Note: the PDK is modified. The flow below ran on IHP SG13G2 with a modified .lib file, in which the cells' delays, pin capacitances and power were randomly rescaled. The results are therefore not those of the original IHP SG13G2. The other PDK files (.lef, .gds, wire RC) are unchanged.

$ cat config.mk
export PLATFORM = ihp-sg13g2
export DESIGN_NAME = sync_fifo_param
export DESIGN_NICKNAME = d
export VERILOG_FILES = /design/src/rtl/sync_fifo_param.sv
export SDC_FILE = /design/constraint.sdc
export NUM_CORES = 1
export LEC_CHECK = 0
export BUFFER_PORTS_ARGS = -buffer_cell sg13g2_buf_2
export CELL_PAD_IN_SITES_DETAIL_PLACEMENT = 1
export CELL_PAD_IN_SITES_GLOBAL_PLACEMENT = 2
export CORE_MARGIN = 22
export CORE_UTILIZATION = 47
export DETAILED_ROUTE_END_ITERATION = 10
export LIB_FILES = /design/modified/sg13g2_stdcell_typ_1p20V_25C.lib
export PLACE_DENSITY_LB_ADDON = 0.1
export SLEW_MARGIN = 0
export SYNTH_ARGS = -nofsm -noshare
export SYNTH_HDL_FRONTEND = slang
export SYNTH_SLANG_ARGS = --single-unit
$ cat constraint.sdc
create_clock -name clk -period 1.2 [get_ports clk]
set_input_delay 0.12 -clock clk [delete_from_list [all_inputs] [get_ports clk]]
set_output_delay 0.12 -clock clk [all_outputs]
set_load 0.1 [all_outputs]
$ cat src/rtl/sync_fifo_param.sv
// sync_fifo_param: single-clock FIFO with programmable almost flags, fill count and optional FWFT read mode.
module sync_fifo_param #(
    parameter int WIDTH     = 8,
    parameter int DEPTH     = 16,
    parameter int AF_THRESH = DEPTH - 2,
    parameter int AE_THRESH = 2,
    parameter int FWFT      = 0
) (
    input  logic                     clk,
    input  logic                     rst,
    input  logic                     wr_en,
    input  logic [WIDTH-1:0]         wdata,
    input  logic                     rd_en,
    output logic [WIDTH-1:0]         rdata,
    output logic                     full,
    output logic                     empty,
    output logic                     almost_full,
    output logic                     almost_empty,
    output logic                     overflow,
    output logic                     underflow,
    output logic [$clog2(DEPTH):0]   count
);
    localparam int AW = $clog2(DEPTH);
    localparam int CW = AW + 1;

    logic [WIDTH-1:0] mem [DEPTH];
    logic [AW-1:0]    wr_ptr, rd_ptr;
    logic [WIDTH-1:0] rdata_q;
    logic             rd_acc, wr_acc;

    assign rd_acc       = rd_en && !empty;
    // a pop in the same cycle frees the slot, so a full FIFO still takes the write
    assign wr_acc       = wr_en && (!full || rd_acc);
    assign full         = count == CW'(DEPTH);
    assign empty        = count == '0;
    assign almost_full  = count >= CW'(AF_THRESH);
    assign almost_empty = count <= CW'(AE_THRESH);
    assign rdata        = (FWFT != 0) ? (empty ? '0 : mem[rd_ptr]) : rdata_q;

    always_ff @(posedge clk) begin
        if (!rst && wr_acc) mem[wr_ptr] <= wdata;
    end

    always_ff @(posedge clk) begin
        if (rst) begin
            wr_ptr    <= '0;
            rd_ptr    <= '0;
            count     <= '0;
            rdata_q   <= '0;
            overflow  <= 1'b0;
            underflow <= 1'b0;
        end else begin
            wr_ptr    <= wr_ptr + AW'(wr_acc);
            rd_ptr    <= rd_ptr + AW'(rd_acc);
            count     <= count + CW'(wr_acc) - CW'(rd_acc);
            rdata_q   <= rd_acc ? mem[rd_ptr] : rdata_q;
            overflow  <= wr_en && !wr_acc;
            underflow <= rd_en && !rd_acc;
        end
    end
endmodule
$ cat ihp-sg13g2_excerpts/config.mk
# From ihp-sg13g2/config.mk (excerpt)
# A value set with ?= is a default, which the design's own settings replace.
export DONT_USE_CELLS += \
sg13g2_lgcp_1 \
sg13g2_sighold \
sg13g2_slgcp_1 \
sg13g2_dfrbp_2
export CORE_MARGIN ?= 17.5
export PLACE_DENSITY ?= 0.65
export MIN_ROUTING_LAYER    ?= Metal2
export MAX_ROUTING_LAYER    ?= Metal5
$ cat ihp-sg13g2_excerpts/tech.lef
# From ihp-sg13g2/lef/sg13g2_tech.lef (excerpt)
LAYER Metal2
  TYPE ROUTING ;
  DIRECTION VERTICAL ;
  PITCH 0.48 ;
  WIDTH 0.20 ;
END Metal2
LAYER Metal3
  TYPE ROUTING ;
  DIRECTION HORIZONTAL ;
  PITCH 0.42 ;
  WIDTH 0.20 ;
END Metal3
LAYER Metal4
  TYPE ROUTING ;
  DIRECTION VERTICAL ;
  PITCH 0.48 ;
  WIDTH 0.20 ;
END Metal4
LAYER Metal5
  TYPE ROUTING ;
  DIRECTION HORIZONTAL ;
  PITCH 0.42 ;
  WIDTH 0.20 ;
END Metal5
# From ihp-sg13g2/lef/sg13g2_stdcell.lef (excerpt)
SITE CoreSite
  CLASS CORE ;
  SIZE 0.48 BY 3.78 ;
END CoreSite
$ cat ihp-sg13g2_excerpts/setRC.tcl
# From ihp-sg13g2/setRC.tcl (excerpt)
# kohm/um and pF/um, for estimates until the routed wires are extracted.
set_layer_rc -layer Metal2 -resistance 2.53519E-03 -capacitance 1.69121E-04
set_layer_rc -layer Metal3 -resistance 1.54329E-03 -capacitance 1.82832E-04
set_layer_rc -layer Metal4 -resistance 6.31424E-04 -capacitance 1.66454E-04
set_layer_rc -layer Metal5 -resistance 6.84051E-04 -capacitance 8.57431E-05
set_wire_rc -signal -resistance 2.07259E-03 -capacitance 1.73072E-04
set_wire_rc -clock -resistance 2.48603E-03 -capacitance 1.44812E-04
$ cat ihp-sg13g2_excerpts/modified/cells.lib
/* Modified .lib (not the original IHP SG13G2 values) */
/* Excerpt of the modified library that the flow read. Cells: for some kinds of gate, the type with
   the most instances after synthesis (run 1). Some cells of the worst setup path after synthesis
   (run 1) are included. Delay tables are given for some arcs of that path, cut to the rows and
   columns near its slews and loads. Further tables are examples, with their first few index points
   only. Everything else is left out. */
/* /design/modified/sg13g2_stdcell_typ_1p20V_25C.lib (modified) */
library (sg13g2_stdcell_typ_1p20V_25C) {
  delay_model : table_lookup;
  capacitive_load_unit (1,pf);
  leakage_power_unit : "1pW";
  time_unit : "1ns";
  voltage_unit : "1V";
  nom_voltage : 1.2;
  power_lut_template (POWER_7x7ds1) {
    variable_1 : input_transition_time;
    variable_2 : total_output_net_capacitance;
  }
  lu_table_template (TIMING_DELAY_7x7ds1) {
    variable_1 : input_net_transition;
    variable_2 : total_output_net_capacitance;
  }
  power_lut_template (passive_POWER_7x1ds1) {
    variable_1 : input_transition_time;
  }
  cell (sg13g2_a21oi_1) {
    area : 9.072;
    cell_leakage_power : 87.0025;
    pin (Y) {
      direction : "output";
      function : "!((A1*A2)+B1)";
      max_capacitance : 0.3;
      timing () {
        related_pin : "A1";
        timing_sense : negative_unate;
        timing_type : combinational;
        cell_rise (TIMING_DELAY_7x7ds1) {
          index_1 ("0.0186, 0.0966, 0.174");
          index_2 ("0.001, 0.0234");
          values ( \
            "0.0281461, 0.107222", \
            "0.0435887, 0.126697", \
            "0.052042, 0.143071" \
          );
        }
      }
    }
    pin (A1) {
      direction : "input";
      capacitance : 0.00400851;
    }
    pin (A2) {
      direction : "input";
      capacitance : 0.00405582;
    }
    pin (B1) {
      direction : "input";
      capacitance : 0.00382813;
    }
  }
  cell (sg13g2_and2_1) {
    area : 9.072;
    cell_leakage_power : 100.455;
    pin (X) {
      direction : "output";
      function : "(A*B)";
      max_capacitance : 0.3;
      timing () {
        related_pin : "B";
        timing_sense : positive_unate;
        timing_type : combinational;
        cell_fall (TIMING_DELAY_7x7ds1) {
          index_1 ("0.0186, 0.0966");
          index_2 ("0.001, 0.0234, 0.039");
          values ( \
            "0.046698, 0.0896534, 0.116294", \
            "0.0739981, 0.117813, 0.144563" \
          );
        }
      }
    }
    pin (A) {
      direction : "input";
      capacitance : 0.00325448;
    }
    pin (B) {
      direction : "input";
      capacitance : 0.00324623;
    }
  }
  cell (sg13g2_buf_1) {
    area : 7.2576;
    cell_leakage_power : 75.0156;
    pin (X) {
      direction : "output";
      function : "A";
      max_capacitance : 0.3;
      internal_power () {
        related_pin : "A";
        rise_power (POWER_7x7ds1) {
          index_1 ("0.0186, 0.0966, 0.174");
          index_2 ("0.001, 0.0234");
          values ( \
            "0.00662873, 0.00710433", \
            "0.00631394, 0.00670377", \
            "0.00635801, 0.00664398" \
          );
        }
      }
    }
    pin (A) {
      direction : "input";
      capacitance : 0.00233129;
    }
  }
  cell (sg13g2_buf_2) {
    area : 9.072;
    pin (X) {
      direction : "output";
      function : "A";
      max_capacitance : 0.6;
      timing () {
        related_pin : "A";
        timing_sense : positive_unate;
        timing_type : combinational;
        cell_fall (TIMING_DELAY_7x7ds1) {
          index_1 ("0.174, 0.3294, 0.6408");
          index_2 ("0.001, 0.0468, 0.078");
          values ( \
            "0.0702856, 0.107826, 0.128344", \
            "0.0898037, 0.130104, 0.150588", \
            "0.116214, 0.161561, 0.182612" \
          );
        }
      }
    }
    pin (A) {
      direction : "input";
      capacitance : 0.00269784;
    }
  }
  cell (sg13g2_dfrbpq_1) {
    area : 48.9888;
    cell_leakage_power : 296.099;
    pin (Q) {
      direction : "output";
      function : "IQ";
      max_capacitance : 0.3;
      timing () {
        related_pin : "CLK";
        timing_sense : non_unate;
        timing_type : rising_edge;
        cell_fall (TIMING_DELAY_7x7ds1) {
          index_1 ("0.0186, 0.0966");
          index_2 ("0.0648, 0.108");
          values ( \
            "0.219627, 0.289411", \
            "0.247252, 0.316925" \
          );
        }
      }
    }
    pin (CLK) {
      direction : "input";
      capacitance : 0.00387755;
      internal_power () {
        rise_power (passive_POWER_7x1ds1) {
          index_1 ("0.0186, 0.0966, 0.174");
          values ( \
            "0.0121515, 0.0117266, 0.0117556" \
          );
        }
      }
    }
    pin (D) {
      direction : "input";
      capacitance : 0.00198747;
    }
    pin (RESET_B) {
      direction : "input";
      capacitance : 0.00712132;
    }
    ff (IQ,IQN) {
      clear : "RESET_B'";
      clocked_on : "CLK";
      next_state : "D";
    }
  }
  cell (sg13g2_inv_1) {
    area : 5.4432;
    cell_leakage_power : 31.5016;
    pin (Y) {
      direction : "output";
      function : "!(A)";
      max_capacitance : 0.3;
      timing () {
        related_pin : "A";
        timing_sense : negative_unate;
        timing_type : combinational;
        cell_rise (TIMING_DELAY_7x7ds1) {
          index_1 ("0.0186, 0.0966, 0.174");
          index_2 ("0.001, 0.0234, 0.039");
          values ( \
            "0.0133671, 0.055183, 0.0832891", \
            "0.0258917, 0.0827964, 0.112022", \
            "0.0321485, 0.10467, 0.137304" \
          );
        }
      }
    }
    pin (A) {
      direction : "input";
      capacitance : 0.00326889;
    }
  }
  cell (sg13g2_mux2_1) {
    area : 18.144;
    cell_leakage_power : 204.461;
    pin (X) {
      direction : "output";
      function : "(!S*A0)+(S*A1)";
      max_capacitance : 0.3;
      timing () {
        related_pin : "A0";
        timing_sense : positive_unate;
        timing_type : combinational;
        cell_rise (TIMING_DELAY_7x7ds1) {
          index_1 ("0.0186, 0.0966, 0.174");
          index_2 ("0.001, 0.0234");
          values ( \
            "0.0590995, 0.111927", \
            "0.0856657, 0.138743", \
            "0.103744, 0.157489" \
          );
        }
      }
      internal_power () {
        related_pin : "S";
        rise_power (POWER_7x7ds1) {
          index_1 ("0.0186, 0.0966, 0.174");
          index_2 ("0.001, 0.0234");
          values ( \
            "0.00735218, 0.00766047", \
            "0.0072782, 0.00757085", \
            "0.00725293, 0.00748823" \
          );
        }
      }
    }
    pin (A0) {
      direction : "input";
      capacitance : 0.00397619;
    }
    pin (A1) {
      direction : "input";
      capacitance : 0.00412499;
    }
    pin (S) {
      direction : "input";
      capacitance : 0.00722194;
    }
  }
  cell (sg13g2_nand2_1) {
    area : 7.2576;
    cell_leakage_power : 38.9979;
    pin (Y) {
      direction : "output";
      function : "!(A*B)";
      max_capacitance : 0.3;
      timing () {
        related_pin : "A";
        timing_sense : negative_unate;
        timing_type : combinational;
        cell_rise (TIMING_DELAY_7x7ds1) {
          index_1 ("0.0186, 0.0966");
          index_2 ("0.001, 0.0234");
          values ( \
            "0.0222636, 0.0851231", \
            "0.0428315, 0.126923" \
          );
        }
      }
    }
    pin (A) {
      direction : "input";
      capacitance : 0.00279935;
    }
    pin (B) {
      direction : "input";
      capacitance : 0.00288878;
    }
  }
  cell (sg13g2_nor2_1) {
    area : 7.2576;
    cell_leakage_power : 47.2664;
    pin (Y) {
      direction : "output";
      function : "!(A+B)";
      max_capacitance : 0.3;
    }
    pin (A) {
      direction : "input";
      capacitance : 0.0031319;
    }
    pin (B) {
      direction : "input";
      capacitance : 0.00300663;
    }
  }
  cell (sg13g2_nor4_1) {
    area : 10.8864;
    pin (Y) {
      direction : "output";
      function : "!(A+B+C+D)";
      max_capacitance : 0.3;
      timing () {
        related_pin : "D";
        timing_sense : negative_unate;
        timing_type : combinational;
        cell_rise (TIMING_DELAY_7x7ds1) {
          index_1 ("0.0186, 0.0966");
          index_2 ("0.0648, 0.108, 0.18");
          values ( \
            "0.603798, 0.973813, 1.59036", \
            "0.623715, 0.994092, 1.61096" \
          );
        }
      }
    }
    pin (A) {
      direction : "input";
      capacitance : 0.00307635;
    }
    pin (B) {
      direction : "input";
      capacitance : 0.00309309;
    }
    pin (C) {
      direction : "input";
      capacitance : 0.0030615;
    }
    pin (D) {
      direction : "input";
      capacitance : 0.00291757;
    }
  }
  cell (sg13g2_o21ai_1) {
    area : 9.072;
    cell_leakage_power : 94.98;
    pin (Y) {
      direction : "output";
      function : "!((A1+A2)*B1)";
      max_capacitance : 0.3;
      timing () {
        related_pin : "A1";
        timing_sense : negative_unate;
        timing_type : combinational;
        cell_rise (TIMING_DELAY_7x7ds1) {
          index_1 ("0.0186, 0.0966, 0.174");
          index_2 ("0.001, 0.0234, 0.039");
          values ( \
            "0.0394365, 0.13194, 0.195281", \
            "0.0562555, 0.151059, 0.214566", \
            "0.0671916, 0.167421, 0.231161" \
          );
        }
      }
    }
    pin (A1) {
      direction : "input";
      capacitance : 0.00468645;
    }
    pin (A2) {
      direction : "input";
      capacitance : 0.00464343;
    }
    pin (B1) {
      direction : "input";
      capacitance : 0.00446139;
    }
  }
  cell (sg13g2_or4_2) {
    area : 16.3296;
    cell_leakage_power : 81.6408;
    pin (X) {
      direction : "output";
      function : "(A+B+C+D)";
      max_capacitance : 0.6;
      timing () {
        related_pin : "A";
        timing_sense : positive_unate;
        timing_type : combinational;
        cell_rise (TIMING_DELAY_7x7ds1) {
          index_1 ("0.0186, 0.0966");
          index_2 ("0.001, 0.0468, 0.078");
          values ( \
            "0.0683891, 0.134937, 0.17397", \
            "0.108327, 0.175094, 0.214095" \
          );
        }
      }
    }
    pin (A) {
      direction : "input";
      capacitance : 0.00251656;
    }
    pin (B) {
      direction : "input";
      capacitance : 0.00244523;
    }
    pin (C) {
      direction : "input";
      capacitance : 0.00241423;
    }
    pin (D) {
      direction : "input";
      capacitance : 0.0023305;
    }
  }
  cell (sg13g2_tiehi) {
    area : 7.2576;
    cell_leakage_power : 30.775;
    pin (L_HI) {
      direction : "output";
      function : "1";
    }
  }
  cell (sg13g2_xor2_1) {
    area : 14.5152;
    cell_leakage_power : 114.587;
    pin (X) {
      direction : "output";
      function : "(A^B)";
      max_capacitance : 0.3;
      timing () {
        related_pin : "A";
        timing_sense : non_unate;
        timing_type : combinational;
        cell_rise (TIMING_DELAY_7x7ds1) {
          index_1 ("0.0186, 0.0966");
          index_2 ("0.001, 0.0234, 0.039");
          values ( \
            "0.0393466, 0.127747, 0.188292", \
            "0.0585175, 0.149924, 0.210666" \
          );
        }
      }
    }
    pin (A) {
      direction : "input";
      capacitance : 0.00568782;
    }
    pin (B) {
      direction : "input";
      capacitance : 0.00508425;
    }
  }
}
The following results are with the modified .lib, not the original.
Cells and area after synthesis (run 1), for the excerpt's cell types
Cells by type
  dfrbpq_1: number 151, area 7397.3 um^2
  mux2_1: number 128, area 2322.4 um^2
  buf_1: number 29, area 210.5 um^2
  nand2_1: number 20, area 145.2 um^2
  nor2_1: number 18, area 130.6 um^2
  buf_2: number 14, area 127.0 um^2
  a21oi_1: number 11, area 99.8 um^2
  xor2_1: number 8, area 116.1 um^2
  inv_1: number 6, area 32.7 um^2
  and2_1: number 5, area 45.4 um^2
  o21ai_1: number 4, area 36.3 um^2
  nor4_1: number 3, area 32.7 um^2
  or4_2: number 1, area 16.3 um^2
  tiehi: number 1, area 7.3 um^2
  other types (19): number 101, area 2340.5 um^2
  all cells: number 500, area 13060.0 um^2

Slew, load and delay along the worst setup path after synthesis (run 1)
No wires, ideal clock.
Launch
  path type: register to output
  clock arrival at the launching flip-flop: 0.0000 ns
Arcs
  dfrbpq_1: arc CLK -> Q, edges rise -> fall, input slew 0.0000 ns, output load 0.1026 pF, cell delay 0.2742 ns, output arrival 0.2742 ns
  buf_2: arc A -> X, edges fall -> fall, input slew 0.2301 ns, output load 0.0282 pF, cell delay 0.1002 ns, output arrival 0.3744 ns
  and2_1: arc B -> X, edges fall -> fall, input slew 0.0354 ns, output load 0.0028 pF, cell delay 0.0561 ns, output arrival 0.4305 ns
  nor4_1: arc D -> Y, edges fall -> rise, input slew 0.0160 ns, output load 0.1000 pF, cell delay 0.9046 ns, output arrival 1.3351 ns
At the end point
  arrival time: 1.3351 ns
  data required time: 1.0800 ns
  slack: -0.2551 ns

The following results are with the modified .lib, not the original.
==> out/results.txt, run 1 <==
Yosys Warn Count -> 1
Clock Skew -> 0.00266 ns
Worst Setup SP -> count[2]
failing checks -> fanout limit
number of port buffers -> 30
setup tns final -> 0 ns
routability cong. -> 0.497
worst path cell trace -> or4_2, nor3_2, nor3_2, nand2_1, buf_1, mux2_1
Die Area -> 44400 um2
post-synthesis cell type count -> 33
clk sinks -> 151
sequential fraction of the synthesis area -> 0.566
initial core utilization -> 0.482
post-place setup slack -> 0.180 ns
WHS Path Cells -> 2
IO Pins -> 31
Rows -> 43
most frequent cells in the layout -> 151 x dfrbpq_1, 151 x tiehi, 128 x mux2_1
Hold EP -> mem[9][1]
status -> finished with violations
CTS root buf -> buf_8
Longest Clk Path Bufs -> 3
Min Hold Slack -> 0.0622 ns
flops & latches, synth -> 151
Layout fillers -> 1565
peak supply drop -> 6780 uV
Critical Path Start Type -> flip-flop
clock slew at reported path FFs -> 0.02 ns
drt first pass iters -> 4
all-layer global routing usage -> 0.0744
post-cts sizing count -> 0
Slew Viols, Final -> 0
Die W -> 211 um
Crit Path Category -> flip-flop to flip-flop
post-DR vias/cell -> 5.78
initial antenna violation count -> 0
Primary FF master, synth -> dfrbpq_1
share of cells above drive strength 1 -> 0.155
flop-to-flop setup slack -> 0.16 ns
Synth Cell Area -> 13100 um2
vias post-DR -> 4329
Most common cell on crit path -> nor3_2
final setup vio count -> 0
measured slew at the worst slew-check pin -> 0.270 ns
post-synthesis area per instance -> 26.1 um2
Critical Path RT -> 1.31 ns
critical path's slowest cell -> or4_2
relative slew slack -> 0.892
crit path DAT -> 1.15 ns
Well Taps -> 0
core area -> 27100 um2
antenna cells -> 0
unrepaired setup endpoints after global routing -> false
CTS tree -> built
final period utilization -> 0.866
CP peak stage delay -> 0.26 ns
worst hold path class -> input pin to flip-flop
Area growth syn-to-layout -> 22.8%
GR Overflow Total -> 0
LEAKAGE -> 419 nW
CP Capture Type -> flip-flop
min-delay src -> wdata[1]
Die Y-Extent -> 211 um
max-fanout violation count -> 1
setup slack after layout -> 0.161 ns
max-cap violations -> 0
final-stage net count -> 754
final wirelength -> 23800 um
r2r worst-path depth -> 6
first-pass GRT wire length -> 36800 um
r2r startpoint -> count[2]
highest clock rate -> 963 MHz
Worst-Skew Late Latency -> 0.20 ns
H-tree levels -> 5
cts bufs inserted -> 49
drt initial violations -> 176
largest net degree at the start of global routing -> 17
Worst Path Max Fanout -> 5
DRC Markers -> 0
HPWL after DPL -> 17300 um
RR Endpoint -> mem[3][5]
time the worst path needs with I/O delays and setup -> 1.04 ns
Cells after Synth -> 500
number of global-route vias before repair -> 4953
routed length per placed instance -> 31.8 um
Cell Pwr Density -> 1070 nW/um2
Antenna Nets Post-Route -> 0
Final Hold Fails -> 0
## critical path: cells and delay by family (launching register included)
family | cells | cell delay (ns)
buffers and inverters | 1 | 0.15
flip-flops | 1 | 0.15
multiplexers | 1 | 0.16
AND/OR/NAND/NOR | 4 | 0.50
## cells by family (layout without fill, tap and decap cells)
kind of cell           Yosys count  count (layout)  synth area share
XOR/XNOR                        11              11            0.0122
flip-flops                     151             151             0.566
multiplexers                   169             169             0.296
AO/OA/AOI/OAI                   18              18            0.0131
AND/OR/NAND/NOR                 86              86            0.0615
buffers and inverters           64             163            0.0502
other                            1             151          0.000556
## repair_timing
item                      CTS  global route
hold buffers                1             0
setup buffers               0             0
hold endpoints to repair    1             0
## report_power, final
| group | internal (mW) | total, mW | switching, mW |
|---|---|---|---|
| logic | 0.719 | 1.81 | 1.09 |
| registers | 8.28 | 8.52 | 0.247 |
| clock network | 4.89 | 6.87 | 1.98 |
| total | 13.9 | 17.2 | 3.32 |
## stage by stage
stage / total power, mW / util / instance area [um2] / instances
6_report: 17.2 / 0.592 / 16000 / 749
3_3_place_gp: 10.3 / 0.531 / 14400 / 690
2_1_floorplan: 9.96 / - / 14200 / 650
3_5_place_dp: 10.4 / 0.531 / 14400 / 690
4_1_cts: 17.3 / 0.592 / 16000 / 749
5_1_grt: 17.7 / 0.592 / 16000 / 749
## sequential cells by signal, indices dropped and copies added (netlist names)
register	cells
underflow	1
wr_ptr	4
count	5
rdata	8
rd_ptr	4
overflow	1
mem	128
## final cells by class
class                      instances  area, um2  area share
timing repair buffer              99        867      0.0541
inverter                           6       32.7     0.00204
sequential                       151       7400       0.461
clock buffer                      58       1630       0.102
tie                              151       1100      0.0683
multi-input combinational        284       5010       0.312
## metal layers
metal	wire (um)	track usage	part of all wire
Metal3	10900	0.123	0.46
Metal5	0	0	0
Metal4	194	0	0.0081
Metal2	12700	0.181	0.54
## worst max-delay path by stage
stage / depth (start not counted) / endpoint / slack, ns
final: 6 / mem[3][5] / 0.16
after detailed placement: 6 / mem[3][0] / 0.18
after global routing: 6 / mem[7][5] / 0.10
after global placement: 6 / mem[7][6] / 0.19
after CTS: 6 / mem[3][5] / 0.17
after floorplan: 3 / full / 0.0001
## cells in the mapped netlist, types with 3 or more instances
master | count | area, um2
mux4_1 | 40 | 1520
nand2b_1 | 13 | 118
buf_4 | 10 | 145
nand3_1 | 6 | 54.4
xnor2_1 | 3 | 43.5
and2_1 | 5 | 45.4
nor4_1 | 3 | 32.7
o21ai_1 | 4 | 36.3
nor2_1 | 18 | 131
nor3_1 | 3 | 27.2
xor2_1 | 8 | 116
buf_1 | 29 | 210
inv_1 | 6 | 32.7
buf_2 | 14 | 127
a21oi_1 | 11 | 99.8
mux2_1 | 128 | 2320
nand2_1 | 20 | 145
nor3_2 | 4 | 65.3
buf_8 | 4 | 94.3
nand4_1 | 5 | 54.4
dfrbpq_1 | 151 | 7400
Note: power is estimated with default switching activity, not from simulation.
==> run 2, diff against run 1 <==
--- a/config.mk
+++ b/config.mk
@@ -5,12 +5,12 @@
 export SDC_FILE = /design/constraint.sdc
 export NUM_CORES = 1
 export LEC_CHECK = 0
-export BUFFER_PORTS_ARGS = -buffer_cell sg13g2_buf_2
 export CELL_PAD_IN_SITES_DETAIL_PLACEMENT = 1
 export CELL_PAD_IN_SITES_GLOBAL_PLACEMENT = 2
 export CORE_MARGIN = 22
-export CORE_UTILIZATION = 47
+export CORE_UTILIZATION = 48
 export DETAILED_ROUTE_END_ITERATION = 10
+export DONT_BUFFER_PORTS = 1
 export LIB_FILES = /design/modified/sg13g2_stdcell_typ_1p20V_25C.lib
 export PLACE_DENSITY_LB_ADDON = 0.1
 export SLEW_MARGIN = 0
The following results are with the modified .lib, not the original.
==> run 2 against run 1 <==
The run still ends with fanout limit unresolved. Final area is 1.6% lower. Via count is 2.5% lower. Global-route usage is 0.15 points lower. Critical endpoint is now mem[0][4]. Sequential share of layout area is 0.75 points higher. Setup slack worse by 0.049 ns. First-iteration DRC count is 5.7% higher. Sequential cell count stayed put. Critical path depth is 1 lower. Utilization is 0.27 points lower. Hold slack worse by 0.045 ns.
==> out/results.txt, run 2 (synthesized netlist as in run 1, its figures left out) <==
Antenna Nets Post-Route -> 0
Worst Path Max Fanout -> 8
IO Pins -> 31
status -> finished with violations
r2r startpoint -> count[2]
WHS Path Cells -> 1
Metal2 WL -> 12800 um
Die Area -> 43700 um2
Well Taps -> 0
placed cell areas -> 14100 um2
CP Capture Type -> flip-flop
number of global-route vias before repair -> 4823
relative slew slack -> 0.864
final wirelength -> 23400 um
HPWL after DPL -> 16600 um
drt first pass iters -> 4
Final Hold Fails -> 0
delay-heaviest family, CP -> simple AND/OR/NAND/NOR gates
highest clock rate -> 919 MHz
CTS tree -> built
Metal4 routed WL -> 39 um
Die Y-Extent -> 209 um
Slew Viols, Final -> 0
CP peak stage delay -> 0.26 ns
DRC Markers -> 0
core area -> 26800 um2
CTS root buf -> buf_8
setup tns final -> 0 ns
drt initial violations -> 186
routed length per placed instance -> 32.7 um
largest net degree at the start of global routing -> 22
Critical Path Start Type -> flip-flop
worst path cell trace -> or4_2, nor3_2, nor3_2, and2_1, mux2_1
all-layer global routing usage -> 0.0730
Clock Skew -> 0.00351 ns
initial core utilization -> 0.488
final core occ -> 0.590
critical path's slowest cell -> or4_2
final period utilization -> 0.906
clock slew at reported path FFs -> 0.02 ns
Largest Register -> mem
routability cong. -> 0.497
first-pass GRT wire length -> 36100 um
number of port buffers -> 0
most frequent cells in the layout -> 151 x dfrbpq_1, 151 x tiehi, 128 x mux2_1
peak supply drop -> 17800 uV
clk sinks -> 151
initial antenna violation count -> 0
H-tree levels -> 5
Hold EP -> mem[3][7]
crit path DAT -> 1.20 ns
Rows -> 43
max-fanout violation count -> 1
post-cts sizing count -> 0
r2r worst-path depth -> 5
cts bufs inserted -> 49
Area growth syn-to-layout -> 20.9%
GR Overflow Total -> 0
Design Power -> 17.0 mW
share of cells above drive strength 1 -> 0.130
Cell Pwr Density -> 1080 nW/um2
Metal3 WL -> 10500 um
antenna cells -> 0
Worst-Skew Late Latency -> 0.20 ns
max-cap violations -> 0
final setup vio count -> 0
max FFs per register -> 128
measured slew at the worst slew-check pin -> 0.340 ns
RR Endpoint -> mem[0][4]
post-DR vias/cell -> 5.90
Longest Clk Path Bufs -> 3
vias post-DR -> 4219
unrepaired setup endpoints after global routing -> false
Final Cell Area -> 15800 um2
Crit Path Category -> flip-flop to flip-flop
final-stage net count -> 720
time the worst path needs with I/O delays and setup -> 1.09 ns
LEAKAGE -> 419 nW
min-delay src -> wdata[7]
Critical Path RT -> 1.31 ns
failing checks -> fanout limit
worst hold path class -> input pin to flip-flop
flop-to-flop setup slack -> 0.11 ns
Most common cell on crit path -> nor3_2
Die W -> 209 um
Crit path buffers/inverters -> 0
[run 2: cell count changes in the layout (fill, tap and decap cells not counted), sizes merged]
cell	delta
buf	-35
dlygate4sd3	+1
[run 2: worst max path at each step]
stage	depth (start not counted)	from	end	slack [ns]
CTS	5	count[2]	mem[0][2]	0.1
finish	5	count[2]	mem[0][4]	0.11
global placement	5	count[2]	mem[0][5]	0.13
floorplan	3	count[2]	full	0.0001
global route	5	count[2]	mem[0][4]	0.04
detailed placement	5	count[2]	mem[0][2]	0.12
[run 2: where the power goes]
part / internal (mW) / total, mW / switching, mW
logic: 0.667 / 1.66 / 0.994
clock network: 4.89 / 6.84 / 1.95
registers: 8.28 / 8.55 / 0.271
[run 2: what timing repair did]
item / CTS / global route
setup buffers: 0 / 0
hold buffers: 2 / 0
hold endpoints to repair: 21 / 0
[run 2: layout make-up]
class / count / area, um2
Clock buffer: 58 / 1630
Fill cell: 1510 / 11000
Inverter: 6 / 32.7
Multi-Input combinational cell: 284 / 5010
Sequential cell: 151 / 7400
Tie cell: 151 / 1100
Timing Repair Buffer: 65 / 611
[run 2: metal layers]
layer / track usage / up-vias / part of all wire
Metal5: 0 / - / 0
Metal4: 0 / 0 / 0.0017
Metal3: 0.120 / 13 / 0.45
Metal2: 0.178 / 1969 / 0.55
Metal1: - / 2237 / -
[run 2: stage by stage]
| stage | instances | hold WS [ns] | setup WS [ns] |
|---|---|---|---|
| 2_1_floorplan | 650 | 0.198 | 0.000100 |
| 3_3_place_gp | 651 | 0.173 | 0.128 |
| 3_5_place_dp | 651 | 0.177 | 0.117 |
| 4_1_cts | 711 | 0.00246 | 0.0983 |
| 5_1_grt | 715 | 0.00260 | 0.0354 |
| 6_report | 715 | 0.0175 | 0.112 |
